## src/rtl/movavg_pkg.sv

```systemverilog
// movavg_pkg: constants and helpers shared by the moving-average summer and
// its normalizer, so both stages agree on data width and tap count.
//   WL        : data width of window sums and averages
//   TAP_LOG2  : log2 of the tap count (divide is a right shift by this)
//   TAP_COUNT : number of taps in the window
//   WARMUP    : accepted sums discarded after reset while the window fills
package movavg_pkg;

    localparam int unsigned WL        = 64;
    localparam int unsigned TAP_LOG2  = 2;
    localparam int unsigned TAP_COUNT = 1 << TAP_LOG2;
    localparam int unsigned WARMUP    = TAP_COUNT - 1;

    typedef logic [15:0] drop_cnt_t;

    // Increment that sticks at all-ones instead of wrapping.
    function automatic drop_cnt_t sat_inc(input drop_cnt_t v);
        return (v == '1) ? v : v + 16'd1;
    endfunction

endpackage

```

## src/rtl/movavg_norm_if.sv

```systemverilog
// movavg_norm_if: stream signals of the normalizer.
//   sum_in/sum_valid        : window sums from the summer (no backpressure)
//   dout/dout_valid/dout_ready : averaged output with valid/ready handshake
// Modports:
//   master : environment side (drives sums and ready, observes output)
//   slave  : normalizer side
interface movavg_norm_if #(
    parameter int unsigned WL = movavg_pkg::WL
);
    logic [WL-1:0] sum_in;
    logic          sum_valid;
    logic [WL-1:0] dout;
    logic          dout_valid;
    logic          dout_ready;

    modport master (
        output sum_in, sum_valid, dout_ready,
        input  dout, dout_valid
    );

    modport slave (
        input  sum_in, sum_valid, dout_ready,
        output dout, dout_valid
    );
endinterface

```

## src/rtl/movavg_fifo.sv

```systemverilog
// movavg_fifo: DEPTH x WL synchronous FIFO.
//   clk, reset_n : clock, asynchronous active-low reset
//   push_i       : write wdata_i (caller guarantees room, or a same-cycle pop)
//   pop_i        : retire the head entry (caller guarantees non-empty)
//   rdata_o      : head entry, zero while empty
//   full_o       : DEPTH entries held
//   count_o      : occupancy 0..DEPTH
module movavg_fifo #(
    parameter  int unsigned WL    = 64,
    parameter  int unsigned DEPTH = 4,
    localparam int unsigned AW    = $clog2(DEPTH),
    localparam int unsigned CW    = $clog2(DEPTH + 1)
) (
    input  logic          clk,
    input  logic          reset_n,
    input  logic          push_i,
    input  logic          pop_i,
    input  logic [WL-1:0] wdata_i,
    output logic [WL-1:0] rdata_o,
    output logic          full_o,
    output logic [CW-1:0] count_o
);

    logic [WL-1:0] mem_q [DEPTH];
    logic [AW-1:0] wptr_q, wptr_d;
    logic [AW-1:0] rptr_q, rptr_d;
    logic [CW-1:0] count_q, count_d;

    // DEPTH is a power of two, so natural pointer overflow is the modulo wrap.
    always_comb begin
        wptr_d  = wptr_q;
        rptr_d  = rptr_q;
        count_d = count_q;
        if (push_i) begin
            wptr_d = wptr_q + AW'(1);
        end
        if (pop_i) begin
            rptr_d = rptr_q + AW'(1);
        end
        if (push_i && !pop_i) begin
            count_d = count_q + CW'(1);
        end else if (!push_i && pop_i) begin
            count_d = count_q - CW'(1);
        end
    end

    // On full with push and pop together wptr equals rptr: the head is read
    // out this cycle and its slot is overwritten at the same edge.
    always_ff @(posedge clk or negedge reset_n) begin
        if (!reset_n) begin
            for (int unsigned i = 0; i < DEPTH; i++) begin
                mem_q[i] <= '0;
            end
            wptr_q  <= '0;
            rptr_q  <= '0;
            count_q <= '0;
        end else begin
            if (push_i) begin
                mem_q[wptr_q] <= wdata_i;
            end
            wptr_q  <= wptr_d;
            rptr_q  <= rptr_d;
            count_q <= count_d;
        end
    end

    assign rdata_o = (count_q == '0) ? '0 : mem_q[rptr_q];
    assign full_o  = (count_q == CW'(DEPTH));
    assign count_o = count_q;

endmodule

```

## src/rtl/movavg_norm.sv

```systemverilog
// movavg_norm: divides each valid window sum by the tap count (optional
// round-half-up), drops the first WARMUP sums after reset, and buffers the
// averages in a FIFO with a valid/ready output.
//   clk, reset_n : clock, asynchronous active-low reset
//   io (slave)   : sum_in/sum_valid in, dout/dout_valid/dout_ready out
//   drop_flag    : sticky, a sample was lost because the FIFO was full
//   drop_cnt     : saturating count of lost samples
module movavg_norm #(
    parameter int unsigned WL     = movavg_pkg::WL,
    parameter int unsigned SHIFT  = movavg_pkg::TAP_LOG2,
    parameter int unsigned ROUND  = 1,
    parameter int unsigned WARMUP = movavg_pkg::WARMUP,
    parameter int unsigned DEPTH  = 4
) (
    input  logic                 clk,
    input  logic                 reset_n,
    movavg_norm_if.slave         io,
    output logic                 drop_flag,
    output movavg_pkg::drop_cnt_t drop_cnt
);

    localparam int unsigned CW = $clog2(DEPTH + 1);
    localparam int unsigned WW = (WARMUP > 0) ? $clog2(WARMUP + 1) : 1;
    localparam logic [WL:0] RND =
        (ROUND != 0 && SHIFT > 0) ? ((WL + 1)'(1) << (SHIFT > 0 ? SHIFT - 1 : 0)) : '0;

    logic [WL:0]           sum_ext;
    logic [WL-1:0]         avg;
    logic [WW-1:0]         warm_q, warm_d;
    logic                  warm_done;
    logic                  push_req, pop, wr, drop;
    logic                  full;
    logic [CW-1:0]         count;
    logic                  drop_flag_q, drop_flag_d;
    movavg_pkg::drop_cnt_t drop_cnt_q, drop_cnt_d;

    // One extra bit so the rounding add cannot overflow before the shift.
    assign sum_ext = {1'b0, io.sum_in} + RND;
    assign avg     = WL'(sum_ext >> SHIFT);

    assign warm_done = (warm_q == WW'(WARMUP));
    assign push_req  = io.sum_valid && warm_done;
    assign pop       = io.dout_valid && io.dout_ready;
    assign wr        = push_req && (!full || pop);
    assign drop      = push_req && full && !pop;

    always_comb begin
        warm_d      = warm_q;
        drop_flag_d = drop_flag_q;
        drop_cnt_d  = drop_cnt_q;
        if (io.sum_valid && !warm_done) begin
            warm_d = warm_q + WW'(1);
        end
        if (drop) begin
            drop_flag_d = 1'b1;
            drop_cnt_d  = movavg_pkg::sat_inc(drop_cnt_q);
        end
    end

    always_ff @(posedge clk or negedge reset_n) begin
        if (!reset_n) begin
            warm_q      <= '0;
            drop_flag_q <= 1'b0;
            drop_cnt_q  <= '0;
        end else begin
            warm_q      <= warm_d;
            drop_flag_q <= drop_flag_d;
            drop_cnt_q  <= drop_cnt_d;
        end
    end

    movavg_fifo #(
        .WL    (WL),
        .DEPTH (DEPTH)
    ) u_fifo (
        .clk     (clk),
        .reset_n (reset_n),
        .push_i  (wr),
        .pop_i   (pop),
        .wdata_i (avg),
        .rdata_o (io.dout),
        .full_o  (full),
        .count_o (count)
    );

    assign io.dout_valid = (count != '0);
    assign drop_flag     = drop_flag_q;
    assign drop_cnt      = drop_cnt_q;

endmodule

```

## src/flat_wrapper.sv

```systemverilog
// flat-port wrapper written by rule: the top's interface ports become plain ports
module movavg_norm_flat 
#(
    parameter int unsigned WL     = movavg_pkg::WL,
    parameter int unsigned SHIFT  = movavg_pkg::TAP_LOG2,
    parameter int unsigned ROUND  = 1,
    parameter int unsigned WARMUP = movavg_pkg::WARMUP,
    parameter int unsigned DEPTH  = 4
)
  (clk, reset_n, drop_flag, drop_cnt, io_sum_in, io_sum_valid, io_dout_ready, io_dout, io_dout_valid);
  movavg_norm_if #(.WL(WL)) io_i ();
  input  logic clk;
  input  logic reset_n;
  output logic drop_flag;
  output movavg_pkg::drop_cnt_t drop_cnt;
  input wire logic [$bits(io_i.sum_in)-1:0] io_sum_in;
  input wire logic [$bits(io_i.sum_valid)-1:0] io_sum_valid;
  input wire logic [$bits(io_i.dout_ready)-1:0] io_dout_ready;
  output wire logic [$bits(io_i.dout)-1:0] io_dout;
  output wire logic [$bits(io_i.dout_valid)-1:0] io_dout_valid;
  assign io_i.sum_in = io_sum_in;
  assign io_i.sum_valid = io_sum_valid;
  assign io_i.dout_ready = io_dout_ready;
  assign io_dout = io_i.dout;
  assign io_dout_valid = io_i.dout_valid;
  movavg_norm #(.WL(WL), .SHIFT(SHIFT), .ROUND(ROUND), .WARMUP(WARMUP), .DEPTH(DEPTH)) u_core (.clk(clk), .reset_n(reset_n), .io(io_i), .drop_flag(drop_flag), .drop_cnt(drop_cnt));
endmodule
```

## config.mk

```make
export PLATFORM = ihp-sg13g2
export DESIGN_NAME = movavg_norm_flat
export DESIGN_NICKNAME = d
export VERILOG_FILES = /design/src/rtl/movavg_pkg.sv /design/src/rtl/movavg_norm_if.sv /design/src/rtl/movavg_fifo.sv /design/src/rtl/movavg_norm.sv /design/src/flat_wrapper.sv
export SDC_FILE = /design/constraint.sdc
export NUM_CORES = 1
export LEC_CHECK = 0
export ABC_AREA = 1
export BUFFER_PORTS_ARGS = -buffer_cell sg13g2_buf_4
export CORE_MARGIN = 25
export CORE_UTILIZATION = 59
export CTS_CLUSTER_SIZE = 8
export DETAILED_ROUTE_END_ITERATION = 6
export PLACE_DENSITY = 0.82
export SETUP_SLACK_MARGIN = 0.5
export SKIP_LAST_GASP = 1
export SLEW_MARGIN = 25
export SYNTH_ARGS = -nofsm -noshare
export SYNTH_HDL_FRONTEND = slang
export SYNTH_SLANG_ARGS = --single-unit
```

## constraint.sdc

```tcl
create_clock -name clk -period 2.25 [get_ports clk]
set_clock_uncertainty 0.15 [all_clocks]
set_input_delay 0 -clock clk [delete_from_list [all_inputs] [get_ports clk]]
set_output_delay 0 -clock clk [all_outputs]
set_load 0.02 [all_outputs]
```

==> impl_results.md, run 1 <==
- DR iter-0 viols: 1342
- Antenna diode count: 0
- Syn_nets: 1744
- Worst Hold Class: in2reg
- First-pass GRT wire length: 92730 um
- Startpoint Class: flip-flop
- Worst Path Arrival: 2.15 ns
- Nets: 2227
- Routed Wire Length: 63160 um
- Synth area leader: dfrbpq_1
- Core area: 42420 um^2
- Final setup vio count: 0
- Tcrit/Tclk final: 0.9381
- Area delta synth->final: 29.98%
- Final ANT Viol Nets: 0
- Clock latency at the later pin of the worst-skew pair: 0.31 ns
- Sequential area share after synthesis: 0.5320
- Root Driver: buf_8
- Antenna violations before repair: 0
- Hold Fails Final Rpt: 0
- Num ports: 150
- DR pass1 iterations: 5
- Top-area cell type share of the netlist area: 0.5320
- Drt wl/cell: 29.20 um
- Multi-input logic area: 10640 um^2
- Library cells used by synthesis: 31
- CTS H-tree depth: 3
- # fillers: 1546
- Post-Syn Area: 25600 um^2
- Main synth FF type: dfrbpq_1
- Synth warn: 1
- Total GRT Usage: 0.1169
- Worst hold-check slack: 0.05360 ns
- Status: completed
- Worst Path Required: 2.29 ns
- # Taps: 0
- Worst-margin pin slew: 0.4138 ns
- Remaining global-route overflow: 0
- RSZ-0062 raised after global routing: true
- Via count: 14060
- Die Wd: 258.3 um
- Minimum clock period: 2.111 ns
- Gpl congestion: 0.5155
- Initial Util: 0.6034
- DP Wirelength: 42300 um
- Lkg Pwr: 0.8856 uW
- Fmax: 0.4738 GHz
- Worst Path Max Fanout: 2
- Clock sinks: 278
- Pins over their fanout limit: 0
- Drt via density: 6.498
- Placed Cells: 1941
- Largest net degree at the start of global routing: 9
- Register bit total from synthesis: 278
- Total die area: 66720 um^2
- VDD IR max: 11.16 mV
- Port-buffer cells: 147
- Cells after Synth: 1676
- Cell Count, Final, Fillers Out: 2163
- Crit Path Class: reg2reg
- Pwr Density: 684.1 nW/um^2
- Critical path capture point type: flip-flop
- Worst relative slew slack: 0.8350
- Register area: 13630 um^2
- TritonCTS clock tree: built
- Cts bufs inserted: 44
- Rows: 54
- Synth top area cells: dfrbpq_1, a21oi_1, nor2_1
- Share of post-route cells with drive strength above 1: 0.1775
- Die Span Y: 258.3 um
- Reg clk slew, reported paths: 0.03 ns
- Vias in the first global route: 13310
- Slew Limit Fails: 0
- Avg Cell Area, Syn: 15.27 um^2
- # Max-Cap Violations: 0
- Buffer depth of the longest clock path: 3
- DRC viols: 0
flip-flops by register name, indices dropped and copies added, names as in the netlist:
register               cells
u_core.u_fifo.mem_q      252
u_core.drop_cnt           16
u_core.u_fifo.count_o      3
u_core.u_fifo.rptr_q       2
u_core.u_fifo.wptr_q       2
u_core.warm_q              2
u_core.drop_flag           1
layout by cell type, fill, tap and decap left out, drive strengths merged:
cell type	Yosys	layout
and2	2	2
dfrbpq	278	278
or2	1	1
nor2	207	207
buf	108	518
a21o	3	3
dlygate4sd2	0	3
a22oi	1	1
nand2	142	142
inv	152	153
xor2	11	11
nor3	28	28
nand4	7	7
nor2b	13	13
nand3b	2	2
nand2b	115	115
and3	1	1
o21ai	119	119
dlygate4sd3	0	73
xnor2	45	45
nor4	6	6
nand3	83	83
a21oi	327	327
tielo	1	1
mux2	24	24
repair_timing:
action	in CTS	in global routing
pin swaps	21	43
gates resized for setup	35	130
hold endpoints to repair	291	2
setup buffers	65	31
endpoints found under the setup margin	191	226
hold buffers	75	1
layer usage:
metal	GRT usage	routed length, um	vias to the layer above
Metal1	-	-	6687
Metal2	0.3043	32540	6604
Metal3	0.1715	25530	756
Metal4	0.006875	5050	8
Metal5	0	36	-
synth_stat cells, types with 5 or more instances:
cell type and n:
a21oi_1 326, dfrbpq_1 278, nor2_1 202, inv_1 152, nand2_1 140, o21ai_1 119
nand2b_1 115, buf_1 104, nand3_1 83, xnor2_1 45, mux2_1 24, nor3_1 23
nor2b_1 13, xor2_1 11, nand4_1 7, nor2_2 5, nor3_2 5, nor4_1 5
worst max-delay path: stages (launching register included):
cell and delay [ns]:
dfrbpq_2 0.19, nand2_2 0.07, nor2b_2 0.07, buf_1 0.08
buf_1 0.06, buf_1 0.07, buf_1 0.07, buf_1 0.07
buf_1 0.06, buf_1 0.07, buf_1 0.08, buf_1 0.07
buf_1 0.07, buf_1 0.06, buf_1 0.07, buf_1 0.08
buf_1 0.07, buf_2 0.07, buf_2 0.08, buf_1 0.07
buf_1 0.06, buf_1 0.06, buf_1 0.08, a21oi_2 0.05
nor2b_1 0.06
cell families after synthesis:
| logic type | synth area share |
|---|---|
| flip-flops | 0.5320 |
| buffers and inverters | 0.06421 |
| AND/OR/NAND/NOR | 0.1946 |
| XOR/XNOR | 0.03175 |
| multiplexers | 0.01701 |
| AO/OA/AOI/OAI | 0.1602 |
| other | 0.0002835 |
stage by stage:
stage	setup TNS, ns	power [uW]	utilization	area [um^2]	worst slack, ns
2_1_floorplan	0	14600	-	25620	0.5052
3_3_place_gp	0	17530	0.6743	28610	0.09738
3_5_place_dp	-0.04193	17810	0.6743	28610	-0.01749
4_1_cts	0	22380	0.7661	32500	0.3658
5_1_grt	0	23780	0.7843	33270	0.01665
6_report	0	22760	0.7843	33270	0.1394
final timing paths:
check,start,endpoint,slack (ns),depth (start not counted)
worst max-delay path,u_core.drop_cnt[1],u_core.drop_cnt[3],0.14,24
worst min-delay path,io_sum_in[27],u_core.u_fifo.mem_q[220],0.05,7
worst max register to register,u_core.drop_cnt[1],u_core.drop_cnt[3],0.14,24
worst min register to register,u_core.drop_flag,u_core.drop_flag,0.13,1
max in group asynchronous,reset_n,u_core.u_fifo.mem_q[158],0.93,5
min in group asynchronous,reset_n,u_core.u_fifo.mem_q[142],0.32,3
cell type report:
class / instances / area share
inverters: 152 / 0.02536
tie cells: 1 / 0.0002181
clock buffers: 49 / 0.06091
flip-flops and latches: 278 / 0.4095
repair buffers: 545 / 0.1839
multi-input cells: 1137 / 0.3199
clock inverters: 1 / 0.0002181
where the power goes:
part	internal (uW)	switching, uW
registers	9740	764
logic	3380	4520
clock network	2870	1490
total	16000	6770
No activity file was read; power rests on OpenSTA's default activity.
==> inputs of run 2 (changes only) <==
- PLACE_DENSITY: 0.82 -> not set
- PLACE_DENSITY_LB_ADDON: not set -> 0.05
==> impl_results.md, run 2 (same netlist as run 1, synthesis figures left out) <==
- Status: completed
- Utilization after layout: 0.7883 (+0.003978)
- Area delta synth->final: 30.64%
- Metal2 Resource Use GR: 0.2912 (-0.01303)
- Logic gate share of total power: 0.341 (-0.006)
- Buffer depth of the longest clock path: 3 (unchanged)
- Minimum clock period: 2.045 ns (-0.06609 ns)
- Rows: 54 (unchanged)
- Metal3 wire length: 25240 um (-1.1%)
- Most frequent cells in the layout: a21oi_1, dfrbpq_1, buf_1
- Register area: 13630 um^2 (about the same)
- Root Driver: buf_8
- Die Span Y: 258.3 um (unchanged)
- DR iter-0 viols: 1020 (-24%)
- Lkg Pwr: 0.8456 uW (-4.5%)
- DR pass1 iterations: 4 (-1)
- Worst Path Required: 2.26 ns (-0.03 ns)
- TritonCTS clock tree: built
- # fillers: 1682 (+8.8%)
- Core area: 42420 um^2 (unchanged)
- Slew Limit Fails: 0 (unchanged)
- Most frequent CP cell: buf_1
- Hold Fails Final Rpt: 0 (unchanged)
- Final setup vio count: 0 (unchanged)
- Via count: 13670 (-2.8%)
- Metal4 Usage GRT: 0.003012 (-0.003863)
- Fmax: 0.4891 GHz (+3.2%)
- # Taps: 0 (unchanged)
- DP Wirelength: 41600 um (-1.7%)
- RSZ-0062 raised after global routing: true
- Total die area: 66720 um^2 (unchanged)
- Drt via density: 6.253 (-3.8%)
- Crit Path Class: in2reg
- Worst Hold Class: in2reg
- Worst Path Max Fanout: 4 (+2)
- First-pass GRT wire length: 90390 um (-2.5%)
- Switching pwr: 6545 uW (-3.4%)
- Metal3 Use GR: 0.1729 (+0.001443)
- Clock share of power: 0.193 (about the same)
- Num ports: 150 (unchanged)
- Worst-margin pin slew: 0.3237 ns (-0.09017 ns)
- Antenna violations before repair: 0 (unchanged)
- Top reg by flops: u_core.u_fifo.mem_q
- Vias in the first global route: 13400 (+0.68%)
- Crit-path slowest cell: nor2b_2
- Initial Util: 0.6034 (unchanged)
- DRC viols: 0 (unchanged)
- Cts bufs inserted: 44 (unchanged)
- Max reg flops: 252 (unchanged)
- Reg clk slew, reported paths: 0.02 ns (about the same)
- Startpoint Class: primary input
- Critical path's largest stage delay: 0.18 ns (about the same)
- Remaining global-route overflow: 0 (unchanged)
- Final ANT Viol Nets: 0 (unchanged)
- Antenna diode count: 0 (unchanged)
- Reg power frac: 0.466 (+0.005)
- Metal4 wire len: 3169 um (-37%)
- Routed Wire Length: 60080 um (-4.9%)
- Worst Path Arrival: 2.06 ns (-0.09 ns)
- Setup TNS: 0 ns (unchanged)
- Worst relative slew slack: 0.8709 (+0.03596)
- Most common cell after layout, fill and taps aside: a21oi_1
- CTS H-tree depth: 3 (unchanged)
- Pins over their fanout limit: 0 (unchanged)
- Share of post-route cells with drive strength above 1: 0.1784 (+0.0008768)
- Gpl congestion: 0.5015 (-2.7%)
- Nets: 2250 (+1.0%)
- Die Wd: 258.3 um (unchanged)
- Drt wl/cell: 27.48 um (-5.9%)
- Total GRT Usage: 0.1136 (-0.003329)
- Largest net degree at the start of global routing: 9 (unchanged)
- # Max-Cap Violations: 0 (unchanged)
- Wire length on Metal2: 31630 um (-2.8%)
- Clock latency at the later pin of the worst-skew pair: 0.30 ns (about the same)
- Pwr Density: 672.9 nW/um^2 (-1.6%)
- Clock sinks: 278 (unchanged)
- Critical path capture point type: flip-flop
- Switching share of power: 0.2908 (-0.006773)
- Gr busiest metal: Metal2
- Multi-input logic area: 10670 um^2 (+0.29%)
- Tcrit/Tclk final: 0.9087 (-0.02937)
- Port-buffer cells: 147 (unchanged)
- VDD IR max: 14.21 mV (+27%)
- Pint: 15960 uW (-0.18%)
==> run 2: worst paths after layout <==
check	slack, ns	depth (start not counted)	to	start
min reg2reg	0.14	1	u_core.drop_flag	u_core.drop_flag
max	0.21	28	u_core.u_fifo.mem_q[66]	io_sum_in[2]
min	0.04	6	u_core.u_fifo.mem_q[148]	io_sum_in[19]
max reg2reg	0.30	21	u_core.drop_cnt[6]	u_core.drop_cnt[0]
max in group asynchronous	1.02	5	u_core.u_fifo.mem_q[106]	reset_n
min in group asynchronous	0.13	2	u_core.drop_cnt[5]	reset_n
==> run 2: through the flow <==
stage / cells / instance area (um^2) / total power, uW / worst slack (ns) / hold slack (ns)
6_report: 2186 / 33440 / 22500 / 0.2055 / 0.04120
5_1_grt: 2186 / 33440 / 23620 / 0.1192 / 0.03387
4_1_cts: 2156 / 32740 / 22280 / 0.3980 / 0.009008
3_5_place_dp: 1948 / 28670 / 17770 / 0.07978 / 0.05708
3_3_place_gp: 1948 / 28670 / 17560 / 0.05041 / 0.05376
2_1_floorplan: 1676 / 25620 / 14600 / 0.5052 / -0.05299
==> run 2: area by class of cell <==
cell class	instances	area share
clock buffer	49	0.06060
sequential	278	0.4075
multi-input combinational	1137	0.3192
inverter	152	0.02523
timing repair buffer	568	0.1871
clock inverter	1	0.0002170
tie	1	0.0002170
==> run 2: worst max-delay path, delay by kind of cell <==
kind / cells / cell delay, ns
AO/OA/AOI/OAI: 2 / 0.16
buffers and inverters: 23 / 1.60
AND/OR/NAND/NOR: 3 / 0.31
==> run 2: repair_timing <==
item	in CTS	in global routing
gates resized for setup	34	126
hold buffers	81	0
pin swaps	17	46
endpoints found under the hold margin	275	0
setup buffers	77	30
endpoints found under the setup margin	146	232
==> run 2: power by group through the flow <==
stage	clock network, uW	logic (uW)	registers, uW
detailed placement	0	7280	10500
CTS	4340	7480	10500
global route	4510	8470	10600
floorplan	0	4330	10300
finish	4340	7680	10500
global placement	0	7130	10400
==> run 2: metal layers <==
metal / vias to the layer above / part of all wire
Metal2: 6400 / 0.53
Metal3: 513 / 0.42
Metal5: - / 0.00058
Metal4: 8 / 0.053
Metal1: 6747 / -
==> inputs of run 3 (changes only) <==
- GPL_TIMING_DRIVEN: not set -> 0
- REMOVE_ABC_BUFFERS: not set -> 1
==> impl_results.md, run 3 (same netlist as run 1, synthesis figures left out) <==
- Gpl congestion: 0.5051 (+0.72%)
- Lkg Pwr: 0.8002 uW (-5.4%)
- Root Driver: buf_8
- Worst-margin pin slew: 0.2792 ns (-0.04449 ns)
- Initial Util: 0.6034 (unchanged)
- Pwr Total: 23630 uW (+5.0%)
- Logic gate share of total power: 0.373 (+0.032)
- TritonCTS clock tree: built
- Post-route cell area: 34660 um^2 (+3.6%)
- Wire length on Metal2: 36760 um (+16%)
- Minimum clock period: 2.143 ns (+0.09820 ns)
- Worst r2r src: u_core.drop_cnt[1]
- Most common cell after layout, fill and taps aside: a21oi_1
- Rows: 54 (unchanged)
- Register-to-register setup slack: 0.21 ns (-0.09 ns)
- Buffer depth of the longest clock path: 3 (unchanged)
- DR iter-0 viols: 1119 (+9.7%)
- Share of post-route cells with drive strength above 1: 0.2063 (+0.02789)
- Placed Cells: 1919 (-1.5%)
- # Taps: 0 (unchanged)
- Cts bufs inserted: 44 (unchanged)
- Nets: 2318 (+3.0%)
- Clock share of power: 0.185 (-0.008)
- CTS H-tree depth: 3 (unchanged)
- Die Span Y: 258.3 um (unchanged)
- Vias in the first global route: 13890 (+3.6%)
- Clock latency at the later pin of the worst-skew pair: 0.31 ns (about the same)
- Worst Slack Setup Final: 0.1072 ns (-0.09820 ns)
- VDD IR max: 13.12 mV (-7.7%)
- Area delta synth->final: 35.37%
- Hold Fails Final Rpt: 0 (unchanged)
- Reg clk slew, reported paths: 0.03 ns (about the same)
- Metal3 wire length: 27640 um (+9.5%)
- Top reg by flops: u_core.u_fifo.mem_q
- DP Wirelength: 44470 um (+6.9%)
- Tcrit/Tclk final: 0.9523 (+0.04365)
- Worst relative slew slack: 0.8887 (+0.01774)
- Worst hold-check slack: 0.02854 ns (-0.01266 ns)
- Final ANT Viol Nets: 0 (unchanged)
- First-pass GRT wire length: 101100 um (+12%)
- Reg power frac: 0.442 (-0.024)
- Via count: 14570 (+6.6%)
- Antenna diode count: 0 (unchanged)
- Clock sinks: 278 (unchanged)
- Drt via density: 6.464 (+3.4%)
- Routed Wire Length: 69410 um (+16%)
- Hold worst-path end: u_core.u_fifo.mem_q[19]
- Drt wl/cell: 30.79 um (+12%)
- Switching share of power: 0.3006 (+0.009805)
- Cell Count, Final, Fillers Out: 2254 (+3.1%)
- Dpl ws: -0.7812 ns (-0.8610 ns)
- Port-buffer cells: 147 (unchanged)
- Total die area: 66720 um^2 (unchanged)
- Antenna violations before repair: 0 (unchanged)
- RSZ-0062 raised after global routing: true
- Final setup vio count: 0 (unchanged)
- Placed cell areas: 28400 um^2 (-0.96%)
- # Max-Cap Violations: 0 (unchanged)
- Pint: 16530 uW (+3.6%)
- R2R depth: 23 (+9.5%)
- Largest net degree at the start of global routing: 9 (unchanged)
- Worst Hold Class: in2reg
- Worst Path Max Fanout: 4 (unchanged)
- Total GRT Usage: 0.1305 (+0.01690)
- Switching pwr: 7106 uW (+8.6%)
- Pins over their fanout limit: 0 (unchanged)
- Pwr Density: 682.0 nW/um^2 (+1.4%)
- Worst Path Arrival: 2.17 ns (+0.11 ns)
- Num ports: 150 (unchanged)
- Slew Limit Fails: 0 (unchanged)
- Critical path capture point type: flip-flop
- Worst Path Required: 2.27 ns (about the same)
- DRC viols: 0 (unchanged)
- DR pass1 iterations: 4 (unchanged)
- Most frequent cells in the layout: a21oi_1, dfrbpq_1, buf_1
- Hold_sp: io_sum_in[19]
- Startpoint Class: primary input
- Die Wd: 258.3 um (unchanged)
- FF-to-FF End: u_core.drop_cnt[3]
- Core area: 42420 um^2 (unchanged)
- Remaining global-route overflow: 0 (unchanged)
- Status: completed
- Fmax: 0.4667 GHz (-4.6%)
- Crit Path Class: in2reg
- Max reg flops: 252 (unchanged)
- Hold Path Stages: 5 (-1)
- Metal4 wire len: 4967 um (+57%)
[run 3: how the worst max path moves through the flow]
stage / startpoint / to / slack [ns] / depth (start not counted)
2_1_floorplan: u_core.warm_q[0] / u_core.u_fifo.mem_q[112] / -2.75 / 7
3_3_place_gp: u_core.warm_q[0] / u_core.u_fifo.mem_q[122] / -6.24 / 7
3_5_place_dp: io_sum_in[2] / u_core.u_fifo.mem_q[190] / -0.78 / 11
4_1_cts: io_sum_in[1] / u_core.u_fifo.mem_q[56] / 0.46 / 17
5_1_grt: io_sum_in[4] / u_core.u_fifo.mem_q[195] / 0.02 / 27
6_report: io_sum_in[4] / u_core.u_fifo.mem_q[67] / 0.11 / 28
[run 3: power by group through the flow]
stage	clock network [uW]	registers (uW)	logic, uW
CTS	4350	10400	8150
finish	4380	10400	8810
detailed placement	0	10400	7470
global route	4540	10600	9570
global placement	0	10600	7380
floorplan	0	10400	4590
[run 3: repair_timing]
item                                   CTS  global route
resized for setup                      166           148
setup endpoints to repair              337           278
hold buffers                            82             0
setup buffers                          153            50
endpoints found under the hold margin  261             0
pin swaps                               31            41
[run 3: layer usage]
layer / part of all wire / track usage
Metal2: 0.53 / 0.3405
Metal4: 0.072 / 0.009101
Metal5: 0.00052 / 0
Metal3: 0.40 / 0.1895
[run 3: metrics by stage]
stage / setup TNS [ns] / utilization
after CTS: 0 / 0.7919
after global routing: 0 / 0.8169
after detailed placement: -43.46 / 0.6694
final: 0 / 0.8169
after global placement: -1584.78 / 0.6345
after floorplan: -680.03 / -
[run 3: cell type report]
type                       count  area, um^2
tie                            1       7.258
multi-input combinational   1137       10770
clock inverter                 1       7.258
clock buffer                  49        2027
timing repair buffer         636        7366
sequential                   278       13630
inverter                     152       849.1
fill                        1588        7769
[run 3: critical path: stages]
cell and delay, ns:
buf_4 0.06, inv_1 0.05, nor3_2 0.10, buf_1 0.09
buf_1 0.08, buf_1 0.09, buf_2 0.09, buf_1 0.09
buf_2 0.09, buf_1 0.08, buf_1 0.07, buf_1 0.06
buf_2 0.07, buf_1 0.07, buf_1 0.07, buf_1 0.06
buf_1 0.06, buf_1 0.07, buf_1 0.06, buf_1 0.07
buf_2 0.07, buf_1 0.06, buf_1 0.07, buf_2 0.08
xor2_1 0.15, buf_2 0.15, nand2_2 0.06, o21ai_1 0.04
